This run uses the ASAP7 PDK with modified .lib files. The gates' delay, capacitance and power values were changed, so the results differ from those of the original ASAP7. The other PDK files (.lef, .gds, wire RC) are unchanged.

===== config.mk =====
export PLATFORM = asap7
export DESIGN_NAME = ai_sa_write_arbiter
export DESIGN_NICKNAME = d
export VERILOG_FILES = /design/src/rtl/ai_pkg.sv /design/src/rtl/ai_sa_order_fifo.sv /design/src/rtl/ai_sa_write_arbiter.sv
export SDC_FILE = /design/constraint.sdc
export NUM_CORES = 1
export LEC_CHECK = 0
export ABC_AREA = 0
export BUFFER_PORTS_ARGS = -buffer_cell BUFx2_ASAP7_75t_R
export CORE_MARGIN = 0.75
export CORE_UTILIZATION = 46
export CORNER = TC
export CTS_CLUSTER_DIAMETER = 40
export CTS_CLUSTER_SIZE = 10
export DETAILED_ROUTE_END_ITERATION = 10
export PLACE_DENSITY_LB_ADDON = 0.1
export SYNTH_ARGS = -nofsm -noshare
export SYNTH_HDL_FRONTEND = slang
export SYNTH_SLANG_ARGS = --single-unit
export TC_NLDM_LIB_FILES = /design/modified/asap7sc7p5t_AO_RVT_TT_nldm_211120.lib /design/modified/asap7sc7p5t_INVBUF_RVT_TT_nldm_220122.lib /design/modified/asap7sc7p5t_OA_RVT_TT_nldm_211120.lib /design/modified/asap7sc7p5t_SIMPLE_RVT_TT_nldm_211120.lib /design/modified/asap7sc7p5t_SEQ_RVT_TT_nldm_220123.lib

===== constraint.sdc =====
# times in ps, capacitances in fF
create_clock -name ACLK_i -period 330 [get_ports ACLK_i]
set_clock_uncertainty 5 [all_clocks]
set_input_delay 66 -clock ACLK_i [delete_from_list [all_inputs] [get_ports ACLK_i]]
set_output_delay 66 -clock ACLK_i [all_outputs]
set_load 0.5 [all_outputs]

===== src/rtl/ai_pkg.sv =====
// Shared default widths, write-response encodings and the master-index width helper
// for the slave-side write arbitration path.
package ai_pkg;

  localparam int unsigned DEF_MST_AMT           = 2;
  localparam int unsigned DEF_DATA_WIDTH        = 32;
  localparam int unsigned DEF_ADDR_WIDTH        = 32;
  localparam int unsigned DEF_TRANS_MST_ID_W    = 5;
  localparam int unsigned DEF_TRANS_DATA_LEN_W  = 3;
  localparam int unsigned DEF_TRANS_DATA_SIZE_W = 3;
  localparam int unsigned DEF_TRANS_WR_RESP_W   = 2;
  localparam int unsigned DEF_ORDER_FIFO_DEPTH  = 4;
  localparam int unsigned DEF_MAX_OUTSTANDING   = 8;

  localparam logic [1:0] RESP_OKAY   = 2'b00;
  localparam logic [1:0] RESP_SLVERR = 2'b10;

  // Bits needed to name one of n masters; never narrower than one bit.
  function automatic int unsigned mst_id_width(input int unsigned n);
    return (n > 1) ? $clog2(n) : 1;
  endfunction

  localparam int unsigned DEF_MST_ID_W = mst_id_width(DEF_MST_AMT);

endpackage


===== src/rtl/ai_sa_order_fifo.sv =====
// Synchronous FIFO recording AW grant order so W beats follow the granted master.
// Entries are master indices; DEPTH must be a power of 2.
module ai_sa_order_fifo
  import ai_pkg::*;
#(
  parameter int unsigned DEPTH = DEF_ORDER_FIFO_DEPTH,
  parameter int unsigned WIDTH = DEF_MST_ID_W
) (
  input  logic             clk,
  input  logic             rst,
  input  logic             push,
  input  logic [WIDTH-1:0] push_data,
  input  logic             pop,
  output logic [WIDTH-1:0] head,
  output logic             full,
  output logic             empty
);

  localparam int unsigned PTR_W = (DEPTH > 1) ? $clog2(DEPTH) : 1;
  localparam int unsigned CNT_W = $clog2(DEPTH + 1);

  logic [WIDTH-1:0] mem [DEPTH];
  logic [PTR_W-1:0] wr_ptr;
  logic [PTR_W-1:0] rd_ptr;
  logic [CNT_W-1:0] count;

  function automatic logic [PTR_W-1:0] ptr_inc(input logic [PTR_W-1:0] p);
    return (32'(p) == DEPTH - 1) ? '0 : p + PTR_W'(1);
  endfunction

  always_ff @(posedge clk) begin
    if (rst) begin
      wr_ptr <= '0;
      rd_ptr <= '0;
      count  <= '0;
    end else begin
      if (push) begin
        mem[wr_ptr] <= push_data;
        wr_ptr      <= ptr_inc(wr_ptr);
      end
      if (pop) begin
        rd_ptr <= ptr_inc(rd_ptr);
      end
      if (push && !pop) begin
        count <= count + CNT_W'(1);
      end else if (!push && pop) begin
        count <= count - CNT_W'(1);
      end
    end
  end

  assign head  = mem[rd_ptr];
  assign full  = (32'(count) == DEPTH);
  assign empty = (count == '0);

endmodule


===== src/rtl/ai_sa_write_arbiter.sv =====
// Slave-port write arbiter: round-robin AW grant with master index prepended to the ID,
// W routing in grant order, B demux by upper ID bits. AI_SA_OUTSTANDING_LIMIT_EN adds a write cap.
module ai_sa_write_arbiter
  import ai_pkg::*;
#(
  parameter int unsigned MST_AMT           = DEF_MST_AMT,
  parameter int unsigned DATA_WIDTH        = DEF_DATA_WIDTH,
  parameter int unsigned ADDR_WIDTH        = DEF_ADDR_WIDTH,
  parameter int unsigned TRANS_MST_ID_W    = DEF_TRANS_MST_ID_W,
  parameter int unsigned TRANS_DATA_LEN_W  = DEF_TRANS_DATA_LEN_W,
  parameter int unsigned TRANS_DATA_SIZE_W = DEF_TRANS_DATA_SIZE_W,
  parameter int unsigned TRANS_WR_RESP_W   = DEF_TRANS_WR_RESP_W,
  parameter int unsigned ORDER_FIFO_DEPTH  = DEF_ORDER_FIFO_DEPTH,
  parameter int unsigned MAX_OUTSTANDING   = DEF_MAX_OUTSTANDING,
  localparam int unsigned MST_ID_W         = mst_id_width(MST_AMT),
  localparam int unsigned S_ID_W           = TRANS_MST_ID_W + MST_ID_W
) (
  input  logic                                    ACLK_i,
  input  logic                                    ARESET_i,
  input  logic [TRANS_MST_ID_W*MST_AMT-1:0]       dsp_AWID_i,
  input  logic [ADDR_WIDTH*MST_AMT-1:0]           dsp_AWADDR_i,
  input  logic [TRANS_DATA_LEN_W*MST_AMT-1:0]     dsp_AWLEN_i,
  input  logic [TRANS_DATA_SIZE_W*MST_AMT-1:0]    dsp_AWSIZE_i,
  input  logic [MST_AMT-1:0]                      dsp_AWVALID_i,
  output logic [MST_AMT-1:0]                      dsp_AWREADY_o,
  input  logic [DATA_WIDTH*MST_AMT-1:0]           dsp_WDATA_i,
  input  logic [MST_AMT-1:0]                      dsp_WLAST_i,
  input  logic [MST_AMT-1:0]                      dsp_WVALID_i,
  output logic [MST_AMT-1:0]                      dsp_WREADY_o,
  output logic [TRANS_MST_ID_W*MST_AMT-1:0]       dsp_BID_o,
  output logic [TRANS_WR_RESP_W*MST_AMT-1:0]      dsp_BRESP_o,
  output logic [MST_AMT-1:0]                      dsp_BVALID_o,
  input  logic [MST_AMT-1:0]                      dsp_BREADY_i,
  output logic [S_ID_W-1:0]                       s_AWID_o,
  output logic [ADDR_WIDTH-1:0]                   s_AWADDR_o,
  output logic [TRANS_DATA_LEN_W-1:0]             s_AWLEN_o,
  output logic [TRANS_DATA_SIZE_W-1:0]            s_AWSIZE_o,
  output logic                                    s_AWVALID_o,
  input  logic                                    s_AWREADY_i,
  output logic [DATA_WIDTH-1:0]                   s_WDATA_o,
  output logic                                    s_WLAST_o,
  output logic                                    s_WVALID_o,
  input  logic                                    s_WREADY_i,
  input  logic [S_ID_W-1:0]                       s_BID_i,
  input  logic [TRANS_WR_RESP_W-1:0]              s_BRESP_i,
  input  logic                                    s_BVALID_i,
  output logic                                    s_BREADY_o
);

  if (ORDER_FIFO_DEPTH == 0 || (ORDER_FIFO_DEPTH & (ORDER_FIFO_DEPTH - 1)) != 0 ||
      MAX_OUTSTANDING == 0) begin : g_bad_cfg
    $error("ai_sa_write_arbiter: ORDER_FIFO_DEPTH must be a power of 2, MAX_OUTSTANDING nonzero");
  end

  typedef enum logic {AW_IDLE, AW_HOLD} aw_state_e;

  aw_state_e           state_q, state_d;
  logic [MST_ID_W-1:0] rr_ptr_q, rr_ptr_d;
  logic [MST_ID_W-1:0] grant_idx;
  logic                grant_c;
  logic                grant_allow;
  int unsigned         scan;

  logic                fifo_full, fifo_empty, fifo_pop;
  logic [MST_ID_W-1:0] fifo_head;

  logic [TRANS_MST_ID_W-1:0]    aw_id   [MST_AMT];
  logic [ADDR_WIDTH-1:0]        aw_addr [MST_AMT];
  logic [TRANS_DATA_LEN_W-1:0]  aw_len  [MST_AMT];
  logic [TRANS_DATA_SIZE_W-1:0] aw_size [MST_AMT];
  logic [DATA_WIDTH-1:0]        w_data  [MST_AMT];

  for (genvar m = 0; m < MST_AMT; m++) begin : g_slice
    assign aw_id[m]   = dsp_AWID_i[m*TRANS_MST_ID_W +: TRANS_MST_ID_W];
    assign aw_addr[m] = dsp_AWADDR_i[m*ADDR_WIDTH +: ADDR_WIDTH];
    assign aw_len[m]  = dsp_AWLEN_i[m*TRANS_DATA_LEN_W +: TRANS_DATA_LEN_W];
    assign aw_size[m] = dsp_AWSIZE_i[m*TRANS_DATA_SIZE_W +: TRANS_DATA_SIZE_W];
    assign w_data[m]  = dsp_WDATA_i[m*DATA_WIDTH +: DATA_WIDTH];
  end

`ifdef AI_SA_OUTSTANDING_LIMIT_EN
  localparam int unsigned OUT_W = $clog2(MAX_OUTSTANDING + 1);

  logic [OUT_W-1:0] out_cnt_q;
  logic             b_hs;

  assign b_hs = s_BVALID_i & s_BREADY_o;

  always_ff @(posedge ACLK_i) begin
    if (ARESET_i) begin
      out_cnt_q <= '0;
    end else if (grant_c && !b_hs) begin
      out_cnt_q <= out_cnt_q + OUT_W'(1);
    end else if (!grant_c && b_hs && out_cnt_q != '0) begin
      out_cnt_q <= out_cnt_q - OUT_W'(1);
    end
  end

  assign grant_allow = !ARESET_i && !fifo_full && (32'(out_cnt_q) != MAX_OUTSTANDING);
`else
  assign grant_allow = !ARESET_i && !fifo_full;
`endif

  always_ff @(posedge ACLK_i) begin
    if (ARESET_i) begin
      state_q  <= AW_IDLE;
      rr_ptr_q <= '0;
    end else begin
      state_q  <= state_d;
      rr_ptr_q <= rr_ptr_d;
    end
  end

  // Descending scan so the requester closest at/after the pointer is the final winner.
  always_comb begin
    state_d       = state_q;
    rr_ptr_d      = rr_ptr_q;
    grant_c       = 1'b0;
    grant_idx     = '0;
    scan          = 0;
    dsp_AWREADY_o = '0;
    case (state_q)
      AW_IDLE: begin
        if (grant_allow) begin
          for (int i = int'(MST_AMT) - 1; i >= 0; i--) begin
            scan = 32'(rr_ptr_q) + 32'(i);
            if (scan >= MST_AMT) scan = scan - MST_AMT;
            if (dsp_AWVALID_i[MST_ID_W'(scan)]) begin
              grant_c   = 1'b1;
              grant_idx = MST_ID_W'(scan);
            end
          end
          if (grant_c) begin
            dsp_AWREADY_o[grant_idx] = 1'b1;
            rr_ptr_d = (32'(grant_idx) == MST_AMT - 1) ? '0 : grant_idx + MST_ID_W'(1);
            state_d  = AW_HOLD;
          end
        end
      end
      AW_HOLD: begin
        if (s_AWREADY_i) state_d = AW_IDLE;
      end
      default: state_d = AW_IDLE;
    endcase
  end

  always_ff @(posedge ACLK_i) begin
    if (ARESET_i) begin
      s_AWVALID_o <= 1'b0;
      s_AWID_o    <= '0;
      s_AWADDR_o  <= '0;
      s_AWLEN_o   <= '0;
      s_AWSIZE_o  <= '0;
    end else begin
      s_AWVALID_o <= (state_d == AW_HOLD);
      if (grant_c) begin
        s_AWID_o   <= {grant_idx, aw_id[grant_idx]};
        s_AWADDR_o <= aw_addr[grant_idx];
        s_AWLEN_o  <= aw_len[grant_idx];
        s_AWSIZE_o <= aw_size[grant_idx];
      end
    end
  end

  ai_sa_order_fifo #(
    .DEPTH (ORDER_FIFO_DEPTH),
    .WIDTH (MST_ID_W)
  ) u_order_fifo (
    .clk       (ACLK_i),
    .rst       (ARESET_i),
    .push      (grant_c),
    .push_data (grant_idx),
    .pop       (fifo_pop),
    .head      (fifo_head),
    .full      (fifo_full),
    .empty     (fifo_empty)
  );

  // W beats only flow for the master whose AW grant is oldest.
  always_comb begin
    s_WVALID_o   = 1'b0;
    s_WDATA_o    = '0;
    s_WLAST_o    = 1'b0;
    dsp_WREADY_o = '0;
    if (!ARESET_i && !fifo_empty) begin
      for (int unsigned m = 0; m < MST_AMT; m++) begin
        if (32'(fifo_head) == m) begin
          s_WVALID_o      = dsp_WVALID_i[m];
          s_WDATA_o       = w_data[m];
          s_WLAST_o       = dsp_WLAST_i[m];
          dsp_WREADY_o[m] = s_WREADY_i;
        end
      end
    end
  end

  assign fifo_pop = s_WVALID_o & s_WREADY_i & s_WLAST_o;

  // Responses whose master field names no existing master are accepted and dropped.
  always_comb begin
    dsp_BVALID_o = '0;
    dsp_BID_o    = '0;
    dsp_BRESP_o  = '0;
    s_BREADY_o   = !ARESET_i;
    if (!ARESET_i) begin
      for (int unsigned m = 0; m < MST_AMT; m++) begin
        if (32'(s_BID_i[S_ID_W-1 -: MST_ID_W]) == m) begin
          dsp_BVALID_o[m] = s_BVALID_i;
          dsp_BID_o[m*TRANS_MST_ID_W +: TRANS_MST_ID_W]   = s_BID_i[TRANS_MST_ID_W-1:0];
          dsp_BRESP_o[m*TRANS_WR_RESP_W +: TRANS_WR_RESP_W] = s_BRESP_i;
          s_BREADY_o = dsp_BREADY_i[m];
        end
      end
    end
  end

endmodule

===== asap7_excerpts/config.mk =====
# Excerpt of asap7/config.mk
# A value set with ?= is a default, which the design's own settings replace.
export DONT_USE_CELLS          = *x1p*_ASAP7* *xp*_ASAP7*
export DONT_USE_CELLS          += SDF* ICG*
export PLACE_DENSITY ?= 0.60
export MIN_ROUTING_LAYER       ?= M2
export MIN_CLK_ROUTING_LAYER   ?= M4
export MAX_ROUTING_LAYER       ?= M7

===== asap7_excerpts/tech.lef =====
# Excerpt of asap7/lef/asap7_tech_1x_201209.lef
LAYER M1
  TYPE ROUTING ;
  DIRECTION VERTICAL ;
  PITCH 0.036 ;
  WIDTH 0.018 ;
END M1
LAYER M2
  TYPE ROUTING ;
  DIRECTION HORIZONTAL ;
  WIDTH 0.018 ;
  PITCH 0.045 0.036 ;
END M2
LAYER M3
  TYPE ROUTING ;
  DIRECTION VERTICAL ;
  PITCH 0.036 ;
  WIDTH 0.018 ;
END M3
LAYER M4
  TYPE ROUTING ;
  DIRECTION HORIZONTAL ;
  PITCH 0.048 ;
  WIDTH 0.024 ;
END M4
LAYER M5
  TYPE ROUTING ;
  DIRECTION VERTICAL ;
  PITCH 0.048 ;
  WIDTH 0.024 ;
END M5
LAYER M6
  TYPE ROUTING ;
  DIRECTION HORIZONTAL ;
  PITCH 0.064 ;
  WIDTH 0.032 ;
END M6
LAYER M7
  TYPE ROUTING ;
  DIRECTION VERTICAL ;
  PITCH 0.064 ;
  WIDTH 0.032 ;
  TYPE ROUTING ;
  DIRECTION VERTICAL ;
END M7
# Excerpt of asap7/lef/asap7sc7p5t_28_R_1x_220121a.lef
SITE asap7sc7p5t
  CLASS CORE ;
  SIZE 0.054 BY 0.270 ;
END asap7sc7p5t

===== asap7_excerpts/setRC.tcl =====
# Excerpt of asap7/setRC.tcl
# Resistance in kohm and capacitance in fF, per um of wire. Final timing uses extracted values instead.
set_layer_rc -layer M2 -resistance 4.62311E-02 -capacitance 1.84542E-01
set_layer_rc -layer M3 -resistance 3.63251E-02 -capacitance 1.53955E-01
set_layer_rc -layer M4 -resistance 2.03083E-02 -capacitance 1.89434E-01
set_layer_rc -layer M5 -resistance 1.93005E-02 -capacitance 1.71593E-01
set_layer_rc -layer M6 -resistance 1.18619E-02 -capacitance 1.76146E-01
set_layer_rc -layer M7 -resistance 1.25311E-02 -capacitance 1.47030E-01
set_wire_rc -signal -resistance 3.23151E-02 -capacitance 1.73323E-01
set_wire_rc -clock -resistance 5.13971E-02 -capacitance 1.44549E-01

===== asap7_excerpts/modified/cells.lib =====
/* modified .lib: these are not the original PDK's values */
/* Excerpt of the modified library that the flow read. Cells: for some kinds of gate, the type with
   the most total area after synthesis of run 1. Some cells of the worst setup path after layout of
   run 1 are included. Delay tables are given for some arcs of that path, cut to the rows and
   columns near its slews and loads. Further tables are examples, with their first few index points
   only. All files have the units and conditions of the first. Other cells, attributes and tables
   are omitted. */
/* /design/modified/asap7sc7p5t_AO_RVT_TT_nldm_211120.lib (modified) */
library (asap7sc7p5t_AO_RVT_TT_nldm_211120) {
  delay_model : table_lookup;
  capacitive_load_unit (1,ff);
  leakage_power_unit : "1pW";
  time_unit : "1ps";
  voltage_unit : "1V";
  input_threshold_pct_fall : 50;
  input_threshold_pct_rise : 50;
  nom_voltage : 0.7;
  output_threshold_pct_fall : 50;
  output_threshold_pct_rise : 50;
  slew_lower_threshold_pct_fall : 10;
  slew_lower_threshold_pct_rise : 10;
  slew_upper_threshold_pct_fall : 90;
  slew_upper_threshold_pct_rise : 90;
  lu_table_template (delay_template_7x7_x1) {
    variable_1 : input_net_transition;
    variable_2 : total_output_net_capacitance;
  }
  power_lut_template (power_template_7x7_x1) {
    variable_1 : input_transition_time;
    variable_2 : total_output_net_capacitance;
  }
  cell (AOI211x1_ASAP7_75t_R) {
    area : 0.17496;
    pin (Y) {
      direction : output;
      function : "(!A1 * !B * !C) + (!A2 * !B * !C)";
      max_capacitance : 46.08;
      timing () {
        related_pin : "A2";
        timing_sense : negative_unate;
        timing_type : combinational;
        cell_fall (delay_template_7x7_x1) {
          index_1 ("10, 20");
          index_2 ("2.88, 5.76");
          values ( \
            "27.5174, 43.2207", \
            "30.5642, 46.1382" \
          );
        }
      }
    }
    pin (A1) {
      direction : input;
      capacitance : 0.763857;
    }
    pin (A2) {
      direction : input;
      capacitance : 0.841704;
    }
    pin (B) {
      direction : input;
      capacitance : 0.819025;
    }
    pin (C) {
      direction : input;
      capacitance : 0.896697;
    }
  }
  cell (AOI21x1_ASAP7_75t_R) {
    area : 0.11664;
    leakage_power () {
      value : 140.924;
    }
    pin (Y) {
      direction : output;
      function : "(!A1 * !B) + (!A2 * !B)";
      max_capacitance : 23.04;
      internal_power () {
        related_pin : "B";
        when : "(!A1 * !A2)";
        rise_power (power_template_7x7_x1) {
          index_1 ("5, 10");
          index_2 ("0.36, 0.72, 1.44");
          values ( \
            "0.200389, 0.203507, 0.207312", \
            "0.19585, 0.199729, 0.203237" \
          );
        }
      }
    }
    pin (A1) {
      direction : input;
      capacitance : 1.03464;
    }
    pin (A2) {
      direction : input;
      capacitance : 0.895859;
    }
    pin (B) {
      direction : input;
      capacitance : 1.05496;
    }
  }
}
/* /design/modified/asap7sc7p5t_INVBUF_RVT_TT_nldm_220122.lib (modified) */
library (asap7sc7p5t_INVBUF_RVT_TT_nldm_211120) {
  lu_table_template (delay_template_7x7_x1) {
    variable_1 : input_net_transition;
    variable_2 : total_output_net_capacitance;
  }
  cell (BUFx2_ASAP7_75t_R) {
    area : 0.0729;
    leakage_power () {
      value : 180.082;
    }
    pin (Y) {
      direction : output;
      function : "A";
      max_capacitance : 92.16;
      timing () {
        related_pin : "A";
        timing_sense : positive_unate;
        timing_type : combinational;
        cell_fall (delay_template_7x7_x1) {
          index_1 ("10, 20");
          index_2 ("1.44, 2.88, 5.76");
          values ( \
            "15.5188, 17.883, 21.9358", \
            "18.3524, 20.6507, 24.6519" \
          );
        }
      }
    }
    pin (A) {
      direction : input;
      capacitance : 0.523593;
    }
  }
  cell (INVx1_ASAP7_75t_R) {
    area : 0.04374;
    leakage_power () {
      value : 59.8558;
    }
    pin (Y) {
      direction : output;
      function : "!A";
      max_capacitance : 46.08;
    }
    pin (A) {
      direction : input;
      capacitance : 0.836903;
    }
  }
  cell (INVx2_ASAP7_75t_R) {
    area : 0.05832;
    pin (Y) {
      direction : output;
      function : "!A";
      max_capacitance : 92.16;
      timing () {
        related_pin : "A";
        timing_sense : negative_unate;
        timing_type : combinational;
        cell_rise (delay_template_7x7_x1) {
          index_1 ("10, 20, 40");
          index_2 ("1.44, 2.88, 5.76");
          values ( \
            "4.80202, 6.48869, 9.82566", \
            "6.42101, 8.59514, 12.0527", \
            "8.62396, 11.6484, 16.1305" \
          );
        }
      }
    }
    pin (A) {
      direction : input;
      capacitance : 1.61029;
    }
  }
}
/* /design/modified/asap7sc7p5t_OA_RVT_TT_nldm_211120.lib (modified) */
library (asap7sc7p5t_OA_RVT_TT_nldm_211120) {
  lu_table_template (delay_template_7x7_x1) {
    variable_1 : input_net_transition;
    variable_2 : total_output_net_capacitance;
  }
  power_lut_template (power_template_7x7_x1) {
    variable_1 : input_transition_time;
    variable_2 : total_output_net_capacitance;
  }
  cell (OA21x2_ASAP7_75t_R) {
    area : 0.10206;
    pin (Y) {
      direction : output;
      function : "(A1 * B) + (A2 * B)";
      max_capacitance : 92.16;
      timing () {
        related_pin : "A2";
        timing_sense : positive_unate;
        timing_type : combinational;
        cell_fall (delay_template_7x7_x1) {
          index_1 ("5, 10");
          index_2 ("1.44, 2.88");
          values ( \
            "25.6496, 29.3791", \
            "27.1218, 30.8635" \
          );
        }
      }
    }
    pin (A1) {
      direction : input;
      capacitance : 0.587965;
    }
    pin (A2) {
      direction : input;
      capacitance : 0.619984;
    }
    pin (B) {
      direction : input;
      capacitance : 0.607013;
    }
  }
  cell (OAI22x1_ASAP7_75t_R) {
    area : 0.1458;
    leakage_power () {
      value : 249.84;
    }
    pin (Y) {
      direction : output;
      function : "(!A1 * !A2) + (!B1 * !B2)";
      max_capacitance : 46.08;
      internal_power () {
        related_pin : "B2";
        when : "(!A1 * A2 * !B1)";
        rise_power (power_template_7x7_x1) {
          index_1 ("5, 10");
          index_2 ("0.72, 1.44, 2.88");
          values ( \
            "0.329277, 0.329996, 0.331331", \
            "0.324064, 0.32419, 0.327782" \
          );
        }
      }
    }
    pin (A1) {
      direction : input;
      capacitance : 1.13449;
    }
    pin (A2) {
      direction : input;
      capacitance : 1.28069;
    }
    pin (B1) {
      direction : input;
      capacitance : 1.03747;
    }
    pin (B2) {
      direction : input;
      capacitance : 1.1891;
    }
  }
}
/* /design/modified/asap7sc7p5t_SIMPLE_RVT_TT_nldm_211120.lib (modified) */
library (asap7sc7p5t_SIMPLE_RVT_TT_nldm_211120) {
  lu_table_template (delay_template_7x7_x1) {
    variable_1 : input_net_transition;
    variable_2 : total_output_net_capacitance;
  }
  cell (AND2x2_ASAP7_75t_R) {
    area : 0.08748;
    leakage_power () {
      value : 151.284;
    }
    pin (Y) {
      direction : output;
      function : "(A * B)";
      max_capacitance : 92.16;
      timing () {
        related_pin : "B";
        timing_sense : positive_unate;
        timing_type : combinational;
        cell_fall (delay_template_7x7_x1) {
          index_1 ("40, 80, 160");
          index_2 ("1.44, 2.88, 5.76");
          values ( \
            "19.4245, 21.4397, 24.7744", \
            "25.1569, 27.3038, 30.831", \
            "33.2039, 35.6041, 39.3906" \
          );
        }
      }
    }
    pin (A) {
      direction : input;
      capacitance : 0.531659;
    }
    pin (B) {
      direction : input;
      capacitance : 0.578954;
    }
  }
  cell (NAND2x1_ASAP7_75t_R) {
    area : 0.08748;
    leakage_power () {
      value : 74.8131;
    }
    pin (Y) {
      direction : output;
      function : "(!A) + (!B)";
      max_capacitance : 46.08;
      timing () {
        related_pin : "A";
        timing_sense : negative_unate;
        timing_type : combinational;
        cell_rise (delay_template_7x7_x1) {
          index_1 ("5, 10, 20");
          index_2 ("0.72, 1.44");
          values ( \
            "9.6507, 12.4074", \
            "11.246, 14.0932", \
            "14.6482, 17.4417" \
          );
        }
      }
    }
    pin (A) {
      direction : input;
      capacitance : 1.109;
    }
    pin (B) {
      direction : input;
      capacitance : 1.10917;
    }
  }
  cell (NOR2x1_ASAP7_75t_R) {
    area : 0.08748;
    leakage_power () {
      value : 97.6547;
    }
    pin (Y) {
      direction : output;
      function : "(!A * !B)";
      max_capacitance : 46.08;
      timing () {
        related_pin : "A";
        timing_sense : negative_unate;
        timing_type : combinational;
        cell_rise (delay_template_7x7_x1) {
          index_1 ("5, 10, 20");
          index_2 ("0.72, 1.44");
          values ( \
            "10.4457, 13.6034", \
            "12.138, 15.3206", \
            "14.8248, 18.3663" \
          );
        }
      }
    }
    pin (A) {
      direction : input;
      capacitance : 1.23167;
    }
    pin (B) {
      direction : input;
      capacitance : 1.25113;
    }
  }
  cell (OR2x4_ASAP7_75t_R) {
    area : 0.11664;
    pin (Y) {
      direction : output;
      function : "(A) + (B)";
      max_capacitance : 184.32;
      timing () {
        related_pin : "B";
        timing_sense : positive_unate;
        timing_type : combinational;
        cell_fall (delay_template_7x7_x1) {
          index_1 ("40, 80");
          index_2 ("23.04, 46.08, 92.16");
          values ( \
            "48.0085, 62.5273, 90.6367", \
            "56.5054, 71.0835, 99.143" \
          );
        }
      }
    }
    pin (A) {
      direction : input;
      capacitance : 0.667157;
    }
    pin (B) {
      direction : input;
      capacitance : 0.686338;
    }
  }
  cell (OR3x1_ASAP7_75t_R) {
    area : 0.08748;
    leakage_power () {
      value : 141.265;
    }
    pin (Y) {
      direction : output;
      function : "(A) + (B) + (C)";
      max_capacitance : 46.08;
    }
    pin (A) {
      direction : input;
      capacitance : 0.780792;
    }
    pin (B) {
      direction : input;
      capacitance : 0.730042;
    }
    pin (C) {
      direction : input;
      capacitance : 0.730419;
    }
  }
  cell (XNOR2x2_ASAP7_75t_R) {
    area : 0.16038;
    leakage_power () {
      value : 319.325;
    }
    pin (Y) {
      direction : output;
      function : "(A * B) + (!A * !B)";
      max_capacitance : 92.16;
      timing () {
        related_pin : "A";
        timing_sense : positive_unate;
        timing_type : combinational;
        when : "B";
        cell_rise (delay_template_7x7_x1) {
          index_1 ("5, 10, 20");
          index_2 ("1.44, 2.88, 5.76");
          values ( \
            "15.4174, 18.0193, 22.4877", \
            "16.2303, 18.8319, 23.3011", \
            "17.8131, 20.4061, 24.8586" \
          );
        }
      }
    }
    pin (A) {
      direction : input;
      capacitance : 1.36172;
    }
    pin (B) {
      direction : input;
      capacitance : 1.31649;
    }
  }
}
/* /design/modified/asap7sc7p5t_SEQ_RVT_TT_nldm_220123.lib (modified) */
library (asap7sc7p5t_SEQ_RVT_TT_nldm_220123) {
  lu_table_template (delay_template_7x7) {
    variable_1 : input_net_transition;
    variable_2 : total_output_net_capacitance;
  }
  power_lut_template (passive_power_template_7x1) {
    variable_1 : input_transition_time;
  }
  cell (DFFHQNx1_ASAP7_75t_R) {
    area : 0.2916;
    leakage_power () {
      value : 365.282;
    }
    pin (QN) {
      direction : output;
      function : "IQN";
      max_capacitance : 46.08;
      timing () {
        related_pin : "CLK";
        timing_sense : non_unate;
        timing_type : rising_edge;
        cell_fall (delay_template_7x7) {
          index_1 ("5, 10, 20");
          index_2 ("2.88, 5.76");
          values ( \
            "35.3669, 42.8227", \
            "36.4099, 43.8659", \
            "38.3726, 45.8305" \
          );
        }
      }
    }
    pin (CLK) {
      direction : input;
      capacitance : 0.446252;
      internal_power () {
        when : "(!D * !QN)";
        fall_power (passive_power_template_7x1) {
          index_1 ("5, 10, 20");
          values ( \
            "0.31561, 0.313723, 0.310478" \
          );
        }
      }
    }
    pin (D) {
      direction : input;
      capacitance : 0.525293;
    }
    ff (IQN,IQNN) {
      clocked_on : "CLK";
      next_state : "!D";
    }
  }
}

# results with the modified .lib
# After elaboration in Yosys (flattened, before gate mapping)
# Memory sizes are Yosys's and may differ from the RTL's. A register that Yosys moved wholly into a read port is not among the register bits.
# Cells that the tools add are included.
dict set report op_classes {
  addsub 8
  order_cmp 7
  n_eq_ne 3
  muxes 73
  n_bitwise 4
  n_reduce_logical 13
}
# cell n
set op_table {}
lappend op_table {{$mux W32} 5}
lappend op_table {{$mux W1} 40}
lappend op_table {{$mux W5} 5}
lappend op_table {{$mux W3} 8}
lappend op_table {{$mux W2} 11}
lappend op_table {{$mux W10} 1}
lappend op_table {{$lt A1 B2 Y1 const B} 3}
lappend op_table {{$logic_and A1 B1 Y1} 5}
lappend op_table {{$logic_not A1 Y1} 5}
lappend op_table {{$add A2 B1 Y2 const B} 2}
lappend op_table {{$eq A2 B2 Y1 const B} 2}
lappend op_table {{$ge A2 B2 Y1 const B} 2}
lappend op_table {{$mux W4} 1}
lappend op_table {{$add A3 B1 Y3 const B} 1}
lappend op_table {{$eq A3 B3 Y1 const B} 1}
lappend op_table {{$logic_not A3 Y1} 1}
lappend op_table {{$reduce_and A3 Y1} 1}
lappend op_table {{$sub A3 B1 Y3 const B} 1}
lappend op_table {{$add A1 B1 Y2 const B} 1}
lappend op_table {{$and A1 B1 Y1} 2}
lappend op_table {{$ge A1 B2 Y1 const B} 1}
lappend op_table {{$not A1 Y2} 1}
lappend op_table {{$pmux W1 S2} 1}
lappend op_table {{$reduce_bool A2 Y1} 1}
lappend op_table {{5 further kinds} 6}
dict set report word_totals {
  reg_bits 53
  ram_bits 4
  inputBits 171
  out_inout_bits 100
  elab_cells 118
  n_memories 1
}
# name words word_bits rd rd_ports_with_merged_regs write_ports line_no
set memory_table {}
lappend memory_table {u_order_fifo.mem 4 1 1 1 1 ai_sa_order_fifo.sv:22} ;# logic [WIDTH-1:0] mem [DEPTH];

# Logic depth before layout (Yosys ltp)
# Gate-level depths: netlist of run 1.
dict set report logic_depth {
  word_depth 18
  mapped_depth 9
  depth_no_buf 7
}

# By module
# A second synthesis of run 1 with hierarchy kept.
dict set report hier_totals {
  cells_unflattened 471
  area_unflattened_um2 52.838
}
# module instances cells_per_inst area_each_um2 seq_area_each_um2
set by_module_without_submodules {}
lappend by_module_without_submodules {ai_sa_write_arbiter 1 399 43.492 13.414}
lappend by_module_without_submodules {ai_sa_order_fifo 1 72 9.346 3.791}

# Least setup slack after synthesis of run 1
# OpenSTA, ideal clock, no wires.
dict set report synth_timing {
  path_type {input-to-output}
  startpoint {input ARESET_i}
  endpoint {output dsp_AWREADY_o[0]}
  arrival_time_ps 243.4
  slack_ps 15.6
  stages 8
  n_path_buf 4
  cell_sequence {INVx1 > BUFx3 > OA211x2 > OA21x2 > BUFx2 > BUFx2 > BUFx2 > AND2x2}
}
dict set report synth_via {
  elab_chain_len 4
}
# item line_no
set synth_rtl {}
lappend synth_rtl {{start, declared} ai_sa_write_arbiter.sv:19} ;# input logic ARESET_i,
lappend synth_rtl {{$logic_not A1 Y1} --}
lappend synth_rtl {{$logic_and A1 B1 Y1} ai_sa_write_arbiter.sv:101} ;# assign grant_allow = !ARESET_i && !fifo_full;
lappend synth_rtl {{$mux W2} ai_sa_write_arbiter.sv:124} ;# if (grant_allow) begin
lappend synth_rtl {{$mux W2} ai_sa_write_arbiter.sv:122} ;# case (state_q)
lappend synth_rtl {{end, declared} ai_sa_write_arbiter.sv:25} ;# output logic [MST_AMT-1:0] dsp_AWREADY_o,
# No other way between the ends.

# The excerpt's cells in the synthesized netlist of run 1
# cell_type n area_um2
set synth_cell_usage {}
lappend synth_cell_usage {DFFHQNx1 59 17.204}
lappend synth_cell_usage {OAI22x1 41 5.978}
lappend synth_cell_usage {AOI21x1 45 5.249}
lappend synth_cell_usage {AND2x2 47 4.112}
lappend synth_cell_usage {OA21x2 35 3.572}
lappend synth_cell_usage {BUFx2 35 2.552}
lappend synth_cell_usage {INVx1 56 2.449}
lappend synth_cell_usage {NAND2x1 10 0.875}
lappend synth_cell_usage {XNOR2x2 4 0.642}
lappend synth_cell_usage {OR3x1 7 0.612}
lappend synth_cell_usage {AOI211x1 3 0.525}
lappend synth_cell_usage {NOR2x1 6 0.525}
lappend synth_cell_usage {INVx2 1 0.058}
lappend synth_cell_usage {{other types (13)} 126 11.722}
lappend synth_cell_usage {{all cells} 475 56.075}

# Cell delays on the worst setup path of the routed design of run 1
# Extracted parasitics: loads include the wires, and delays are computed at the effective capacitance, not at the whole load.
dict set report layout_launch {
  path_type {reg-to-output}
  launch_clock_arrival_ps 43.6
}
# cell_type arc edges wire_delay_in_ps input_transition_ps load_cap_fF cell_delay_ps
set layout_path_arcs {}
lappend layout_path_arcs {DFFHQNx1 {CLK -> QN} {rise -> fall} 0.0 13.5 2.92 37.1}
lappend layout_path_arcs {INVx2 {A -> Y} {fall -> rise} 0.2 21.4 2.92 8.8}
lappend layout_path_arcs {AOI211x1 {A2 -> Y} {rise -> fall} 0.2 10.4 4.65 37.1}
lappend layout_path_arcs {OR2x4 {B -> Y} {fall -> fall} 0.1 66.4 24.33 51.2}
lappend layout_path_arcs {AND2x2 {B -> Y} {fall -> fall} 7.4 47.6 0.92 19.8}
lappend layout_path_arcs {OA21x2 {A2 -> Y} {fall -> fall} 0.1 5.9 0.87 24.4}
lappend layout_path_arcs {BUFx2 {A -> Y} {fall -> fall} 0.1 10.0 0.70 14.3}
dict set report layout_path_end {
  arrival_time_ps 244.5
  t_required_ps 259.0
  slack_ps 14.5
}

# results with the modified .lib
==> impl_metrics.yaml, run 1 <==
outcome:
  status: "finished, final reports clean"
layout:
  nNetsFinal: 893
  layout_commonest_cell: "BUFx2"
  syn_to_final_growth_pct: 37.70
  num_antenna_cells: 0
  n_fill_cell: 667
  mostFrequentLayoutCells: "271 x BUFx2, 59 x DFFHQNx1, 57 x INVx1"
  layout-drive-gt1-share: 0.5379
routing:
  drc: 0
  drt_iter0_markers: 126
  antenna_left: 0
  m2_length_um: 500
  wire_per_inst_um: 1.831
  route.m3.wl_um: 684
  wl_m4_um: 160
  vias_per_cell: 6.557
  wirelength_um: 1474
  drt-pass1-iter-count: 3
  num_vias: 5278
clock_network:
  ctsLongestPathBuffers: 2
  numCtsBuffers: 9
  hold_buffers: 0
  cts_tree: "done"
  clk_pin_slew_ps: 15
  cts_root_buf: "BUFx4"
  htree_levels: 3
  clock-sinks: 59
  clk_latency_ps: 45
power_and_ir_drop:
  vdd_drop_max_uv: 3452
  leakagePower_nw: 93.58
  power.density_nw_per_um2: 7156
  p_sw_uw: 211.0
  swShare: 0.3818
  seq_power_share: 0.287
  comb_power_share: 0.453
  power.share.clock: 0.260
  p_int_uw: 341.5
critical_path:
  crit_required_ps: 259
  cp-end-kind: "output pin"
  crit_chain: "INVx2 -> AOI211x1 -> OR2x4 -> AND2x2 -> OA21x2 -> BUFx2"
  r2r_start: "u_order_fifo.count[0]"
  worstSetupStartpointType: "flop"
  path_max_fanout: 34
  crit_path_max_incr_delay_ps: 51
  worstSetupPathType: "flop to output pin"
  rrSetupSlack_ps: 65
  crit_path_top_delay_cell: "OR2x4"
  cp.arrival_ps: 245
min_path:
  min_path_type: "flop to flop"
  hp-start: "u_order_fifo.mem[2]"
placement:
  gp_congestion: 0.5707
  io_buffers: 270
  hpwl_um: 1164
  pre_cts_ws_ps: 26.27
global_routing:
  grt_pass1_wl_um: 2375
  grt-ovfl-total: 0
  grt_usage: 0.1121
  grt_max_degree: 53
  grt_pass1_vias: 5321
sta:
  finalSetupTns_ps: 0
  fmax_ghz: 3.169
  fin_crit_ps: 315.5
  fin_crit_sh: 0.9561
  report.final.slew_viol_count: 0
  rsz0062_at_grt: "false"
  post-route-worst-setup-slack_ps: 14.49
  setup_viol: 0
  tightest_slew_ps: 120.3
  finalHoldViolCount: 0
  maxSlewHeadroom: 0.6239
floorplanning:
  die_area_um2: 157.3
  num_rows: 40
  die_h_um: 12.54
  core_area_um2: 119.0
  die_x_um: 12.54
  start_util: 0.4713
  ios: 271
synth:
  syn_area_um2: 56.08
  synth_cells: 475
  synthTopCellsByArea: "DFFHQNx1 31%, OAI22x1 11%, AOI21x1 9.4%"
  synth_nets: 646
  synth_seq_cells: 59
  synth_top_area_frac: 0.3068
  avgSynthCellArea_um2: 0.1181
  synth_largest_area_cell: "DFFHQNx1"
  yosysSeqAreaShare: 0.3068
  synthDistinctLibCells: 26
  ys_warn_count: 1
job:
  cap_violations: 0
[final timing paths]
path         cells after the start                  end
min                              1  u_order_fifo.mem[2]
max                              6         s_WDATA_o[6]
min reg2reg                      1  u_order_fifo.mem[2]
max reg2reg                      7       s_AWADDR_o[18]
[state kept, by name (all words and copies together) (netlist names), named ones only]
| signal | cells |
|---|---|
| s_AWADDR_o | 32 |
| s_AWID_o | 6 |
| u_order_fifo.mem | 4 |
| s_AWLEN_o | 3 |
| s_AWSIZE_o | 3 |
| u_order_fifo.count | 3 |
| u_order_fifo.rd_ptr | 2 |
| u_order_fifo.wr_ptr | 2 |
| rr_ptr_q | 1 |
| s_AWVALID_o | 1 |
[critical path: cells and delay by family, from the launching register on]
kind,cells,cell delay [ps]
AND/OR/NAND/NOR,2,71
buffers and inverters,2,23
AO/OA/AOI/OAI,2,62
flip-flops,1,37
[logic make-up (layout without fill, tap and decap cells)]
logic type      Yosys count  after routing  share of synthesized area
compound gates          186            186                     0.3742
xor+xnor                  4              4                    0.01144
buf+inv                 101            351                     0.1087
flops                    59             59                     0.3068
simple gates            125            125                     0.1989
[metrics by stage]
step                std cells  utilization  instance area (um2)  power [mW]  hold WS, ps
CTS                       805       0.6488                77.19      0.5555        32.73
global route              805       0.6490                77.22      0.5774        33.82
detailed placement        791       0.6362                75.68      0.4130        32.67
floorplan                 475            -                56.07      0.3280        30.73
finish                    805       0.6490                77.22      0.5526        32.47
global placement          791       0.6362                75.68      0.4102        32.10
[power by group through the flow]
stage / clock (mW) / combinational, mW / sequential, mW
finish: 0.144 / 0.250 / 0.159
global route: 0.153 / 0.264 / 0.161
CTS: 0.145 / 0.252 / 0.159
detailed placement: 0 / 0.251 / 0.162
global placement: 0 / 0.249 / 0.162
floorplan: 0 / 0.168 / 0.160
[repair_timing]
item,4_1_cts,5_1_grt
resized for setup,0,1
endpoints found under the hold margin,0,0
setup endpoints to repair,0,22
setup buffers,0,0
[layout make-up]
cell class / instances / area, um2 / share of cell area
multi-input combinational: 315 / 32.82 / 0.4250
timing repair buffer: 280 / 20.85 / 0.2700
sequential: 59 / 17.20 / 0.2228
inverter: 57 / 2.508 / 0.03248
tap: 80 / 2.333 / 0.03021
clock buffer: 12 / 1.400 / 0.01813
clock inverter: 2 / 0.1021 / 0.001322
[synth_stat cells]
cell type and count:
AND2x2 47, AND3x1 46, AND4x1 2, AO21x1 55, AO221x1 1, AOI211x1 3, AOI21x1 45, BUFx2 35
BUFx3 3, BUFx4 1, BUFx5 2, BUFx6f 3, DFFHQNx1 59, INVx1 56, INVx2 1, NAND2x1 10
NAND3x1 1, NOR2x1 6, NOR2x2 2, OA211x2 3, OA21x2 35, OAI21x1 3, OAI22x1 41, OR2x2 4
OR3x1 7, XNOR2x2 4
[per-layer routing]
metal | global-route usage | share of wire | vias up
M6 | 0 | 0 | 0
M7 | 0 | 0 | -
M5 | 0.06053 | 0.087 | 2
M1 | - | - | 2112
M3 | 0.2147 | 0.46 | 422
M2 | 0.2266 | 0.34 | 2550
M4 | 0.05010 | 0.11 | 192
No activity file was read; power rests on OpenSTA's default activity.
==> inputs of run 2 (changes only) <==
- CORE_ASPECT_RATIO: unset -> 0.75
# results with the modified .lib
==> impl_metrics.yaml, run 2 (synthesized netlist as in run 1, its figures left out) <==
floorplanning:
  die_x_um: 14.25
  die_h_um: 11.06
  core_area_um2: 119.9
  ios: 271
  num_rows: 35
  start_util: 0.4676
  die_area_um2: 157.6
layout:
  layout-drive-gt1-share: 0.5377
  num_antenna_cells: 0
  final_cells: 799
  reg_top3: "s_AWADDR_o (32), s_AWID_o (6), u_order_fifo.mem (4)"
  layout_commonest_cell: "BUFx2"
  syn_to_final_growth_pct: 37.88
  largest_reg_flops: 32
  largest_register: "s_AWADDR_o"
  nNetsFinal: 895
  mostFrequentLayoutCells: "270 x BUFx2, 59 x INVx1, 59 x DFFHQNx1"
routing:
  num_vias: 5125
  drt-pass1-iter-count: 3
  drt_iter0_markers: 89
  vias_per_cell: 6.414
  wirelength_um: 1418
  antenna_left: 0
  drc: 0
  wire_per_inst_um: 1.775
sta:
  finalSetupTns_ps: 0
  report.final.slew_viol_count: 0
  maxSlewHeadroom: 0.5908
  fmax_ghz: 3.285
  fin_crit_ps: 304.4
  tightest_slew_ps: 130.9
  setup_viol: 0
  whs_ps: 32.69
  finalHoldViolCount: 0
  fin_crit_sh: 0.9225
  rsz0062_at_grt: "false"
critical_path:
  cp.arrival_ps: 233
  worstSetupStartpointType: "flop"
  crit_chain: "AND2x2 -> AO21x1 -> OR2x2 -> AND3x1 -> AO21x1 -> AND2x2 -> BUFx2"
  cp-end-kind: "output pin"
  path_max_fanout: 32
  worstSetupPathType: "flop to output pin"
  crit_path_max_incr_delay_ps: 43
  crit_required_ps: 259
  crit_path_top_delay_cell: "OR2x2"
power_and_ir_drop:
  p_sw_uw: 215.2
  comb_power_share: 0.435
  vdd_drop_max_uv: 2406
  swShare: 0.3753
  power.share.clock: 0.289
  leakagePower_nw: 94.27
  power.total_uw: 573.4
  seq_power_share: 0.276
  power.density_nw_per_um2: 7416
  p_int_uw: 358.1
placement:
  hpwl_um: 1123
  io_buffers: 270
  placed_cells: 782
  gp_congestion: 0.5537
min_path:
  min_path_type: "flop to flop"
clock_network:
  ctsLongestPathBuffers: 2
  cts_tree: "done"
  cts_root_buf: "BUFx4"
  htree_levels: 3
  clock-sinks: 59
  clk_latency_ps: 45
  clk_pin_slew_ps: 15
  numCtsBuffers: 9
job:
  cap_violations: 0
global_routing:
  grt-ovfl-total: 0
  grt_pass1_wl_um: 2215
  grt_max_degree: 53
  grt_pass1_vias: 5145
  grt_usage: 0.1070
outcome:
  status: "finished, final reports clean"
## run 2: cell types whose count changed in the layout (fill, tap and decap cells not counted)
cell,change
BUFx2,-1
BUFx10,-2
BUFx6f,+2
INVx1,+2
BUFx16f,+1
BUFx3,+2
## run 2: routing by layer
metal,share of wire,wire [um],GRT usage,vias up
M7,0,0,0,-
M6,0,0,0,0
M5,0.063,90,0.04330,0
M4,0.16,232,0.05589,135
M3,0.41,577,0.1905,396
M2,0.37,518,0.2392,2476
M1,-,-,-,2118
## run 2: power by group through the flow
stage	logic, mW	registers [mW]	clock network (mW)
CTS	0.250	0.158	0.168
finish	0.249	0.158	0.166
detailed placement	0.250	0.162	0
floorplan	0.168	0.160	0
global route	0.263	0.160	0.176
global placement	0.248	0.161	0
## run 2: path summary, 6_finish.rpt
kind	startpoint	to	slack, ps	depth (start not counted)
setup reg to reg	u_order_fifo.count[0]	s_AWADDR_o[18]	72	7
hold reg to reg	u_order_fifo.mem[2]	u_order_fifo.mem[2]	33	1
hold / removal	u_order_fifo.mem[2]	u_order_fifo.mem[2]	33	1
setup / recovery	flop	s_WDATA_o[14]	26	7
## run 2: worst max-delay path, delay by kind of cell, from the launching register on
kind | cells | cell delay [ps]
and+or+nand+nor | 4 | 90
AOI/OAI and AO/OA | 2 | 40
DFF | 1 | 38
buffers and inverters | 1 | 14
## run 2: area by class of cell
| cell class | count | area, um2 |
|---|---|---|
| clock inverter | 4 | 0.1895 |
| fill | 619 | 42.60 |
| inverter | 57 | 2.508 |
| sequential | 59 | 17.20 |
| multi-input combinational | 315 | 32.82 |
| timing repair buffer | 282 | 20.91 |
| clock buffer | 12 | 1.648 |
| tap | 70 | 2.041 |
## run 2: what timing repair did
item,CTS,global route
setup endpoints to repair,0,32
gates resized for setup,0,1
hold buffers,0,0
setup buffers,0,1
## run 2: through the flow
stage                     instance area (um2)    util  setup WS (ps)
after floorplan                         56.07       -          15.64
after global placement                  75.36  0.6285          31.84
after detailed placement                75.36  0.6285          28.70
after CTS                               77.20  0.6438          5.844
after global routing                    77.32  0.6447          17.15
final                                   77.32  0.6447          25.58
==> inputs of run 3 (changes only) <==
- CORE_UTILIZATION: 46 -> 41
- clock period: 330 -> 250 ps (I/O delays scaled with it)
# results with the modified .lib
==> impl_metrics.yaml, run 3 (synthesized netlist as in run 1, its figures left out) <==
clock_network:
  clock-sinks: 59
  htree_levels: 3
  clk_pin_slew_ps: 15
  cts_root_buf: "BUFx4"
  cts_tree: "done"
  clk_latency_ps: 45
  hold_buffers: 0
  ctsLongestPathBuffers: 2
  numCtsBuffers: 9
critical_path:
  worstSetupPathType: "flop to output pin"
  worstSetupStartpointType: "flop"
  cp-end-kind: "output pin"
  cp.arrival_ps: 214
  rrSetupSlack_ps: 7
  crit_buf_inv: 3
  reg2reg_to: "s_AWADDR_o[24]"
  crit_family: "compound AO/OA/AOI/OAI gates"
  crit_path_top_delay_cell: "DFFHQNx1"
  path_max_fanout: 8
  r2r_start: "u_order_fifo.count[1]"
  crit_required_ps: 195
  crit_path_max_incr_delay_ps: 37
  rr_worst_depth: 10
  crit_chain: "INVx2 -> AOI211x1 -> OR2x2 -> BUFx6f -> AND2x2 -> OA21x2 -> BUFx2"
sta:
  report.final.slew_viol_count: 0
  tightest_slew_ps: 101.0
  setup_viol: 34
  maxSlewHeadroom: 0.6845
  fmax_ghz: 3.715
  finalHoldViolCount: 0
  fin_crit_sh: 1.077
  rsz0062_at_grt: "true"
  post-route-worst-setup-slack_ps: -19.21
  fin_crit_ps: 269.2
floorplanning:
  num_rows: 37
  ios: 271
  die_h_um: 11.63
  die_area_um2: 174.4
  die_x_um: 15.00
  start_util: 0.4175
  core_area_um2: 134.3
placement:
  pre_cts_ws_ps: 5.703
  io_buffers: 270
  hpwl_um: 1199
  gp_congestion: 0.5621
  place_area_um2: 78.00
routing:
  wire_per_inst_um: 1.870
  route.m3.wl_um: 662
  m2_length_um: 576
  drt_iter0_markers: 132
  vias_per_cell: 6.468
  num_vias: 5440
  wl_m4_um: 242
  antenna_left: 0
  wirelength_um: 1573
  drc: 0
  drt-pass1-iter-count: 4
outcome:
  violations: "negative setup slack"
  status: "complete, but fails checks"
layout:
  layout_commonest_cell: "BUFx2"
  multi_input_area_um2: 33.84
  largest_register: "s_AWADDR_o"
  syn_to_final_growth_pct: 49.01
  design_area_um2: 83.56
  nNetsFinal: 935
  n_fill_cell: 720
  largest_reg_flops: 32
  regArea_um2: 17.20
  reg_top3: "s_AWADDR_o (32), s_AWID_o (6), u_order_fifo.mem (4)"
  mostFrequentLayoutCells: "241 x BUFx2, 59 x DFFHQNx1, 56 x BUFx3"
  layout-drive-gt1-share: 0.5684
  num_antenna_cells: 0
global_routing:
  grt_usage: 0.1072
  grt-ovfl-total: 0
  grt_pass1_wl_um: 2455
  grt_pass1_vias: 5361
  grt_max_degree: 47
min_path:
  holdPathEnd: "s_AWVALID_o"
  min_path_type: "input port to flop"
  hp-start: "s_AWREADY_i"
  min_delay_path_depth: 3
power_and_ir_drop:
  vdd_drop_max_uv: 3267
  leakagePower_nw: 112.6
  power.density_nw_per_um2: 9490
job:
  cap_violations: 0
## run 3: report_power, final
part | internal, mW | switching (mW)
Clock | 0.0983 | 0.0927
Combinational | 0.213 | 0.180
Sequential | 0.184 | 0.0249
## run 3: worst reg2reg max path, stage delays in order (launching register included)
cell	delay, ps
DFFHQNx1	37
NAND2x1	18
OA211x2	36
OAI21x1	23
NOR2x2	16
BUFx3	15
BUFx3	13
BUFx6f	17
BUFx6f	20
OAI22x1	18
AOI21x1	17
## run 3: worst max-delay path by stage
stage | end | slack [ps] | cells after the start
2_1_floorplan | dsp_AWREADY_o[1] | -16 | 8
3_3_place_gp | u_order_fifo.count[1] | 8 | 9
3_5_place_dp | s_WDATA_o[21] | 6 | 7
4_1_cts | s_WDATA_o[7] | -20 | 7
5_1_grt | s_WDATA_o[17] | -29 | 7
6_report | s_WDATA_o[20] | -19 | 7
## run 3: cell type report
cell class | instances | share of cell area
Clock buffer | 12 | 0.01675
Clock inverter | 2 | 0.001221
Inverter | 57 | 0.03158
Timing Repair Buffer | 322 | 0.3137
Tap cell | 74 | 0.02582
Multi-Input combinational cell | 315 | 0.4050
Sequential cell | 59 | 0.2059
## run 3: timing repair
action | CTS | global route
setup endpoints to repair | 38 | 42
setup buffers | 12 | 6
resized for setup | 40 | 32
cloned | 5 | 0
pin swaps | 10 | 17
## run 3: stage by stage
stage	utilization	hold slack (ps)	std cells	power, mW	TNS (ps)
after floorplan	-	30.73	475	0.4356	-26.07
after global placement	0.5807	32.72	805	0.5586	0
after detailed placement	0.5807	33.49	805	0.5615	0
after CTS	0.6116	18.42	836	0.7836	-568.4
after global routing	0.6221	18.03	841	0.8260	-883.6
final	0.6221	19.61	841	0.7930	-557.3
## run 3: per-layer routing
metal / up-vias / part of all wire / global-route usage
M3: 437 / 0.42 / 0.1932
M5: 0 / 0.058 / 0.03568
M6: 0 / 0 / 0
M4: 132 / 0.15 / 0.05913
M7: - / 0 / 0
M2: 2675 / 0.37 / 0.2400
M1: 2196 / - / -
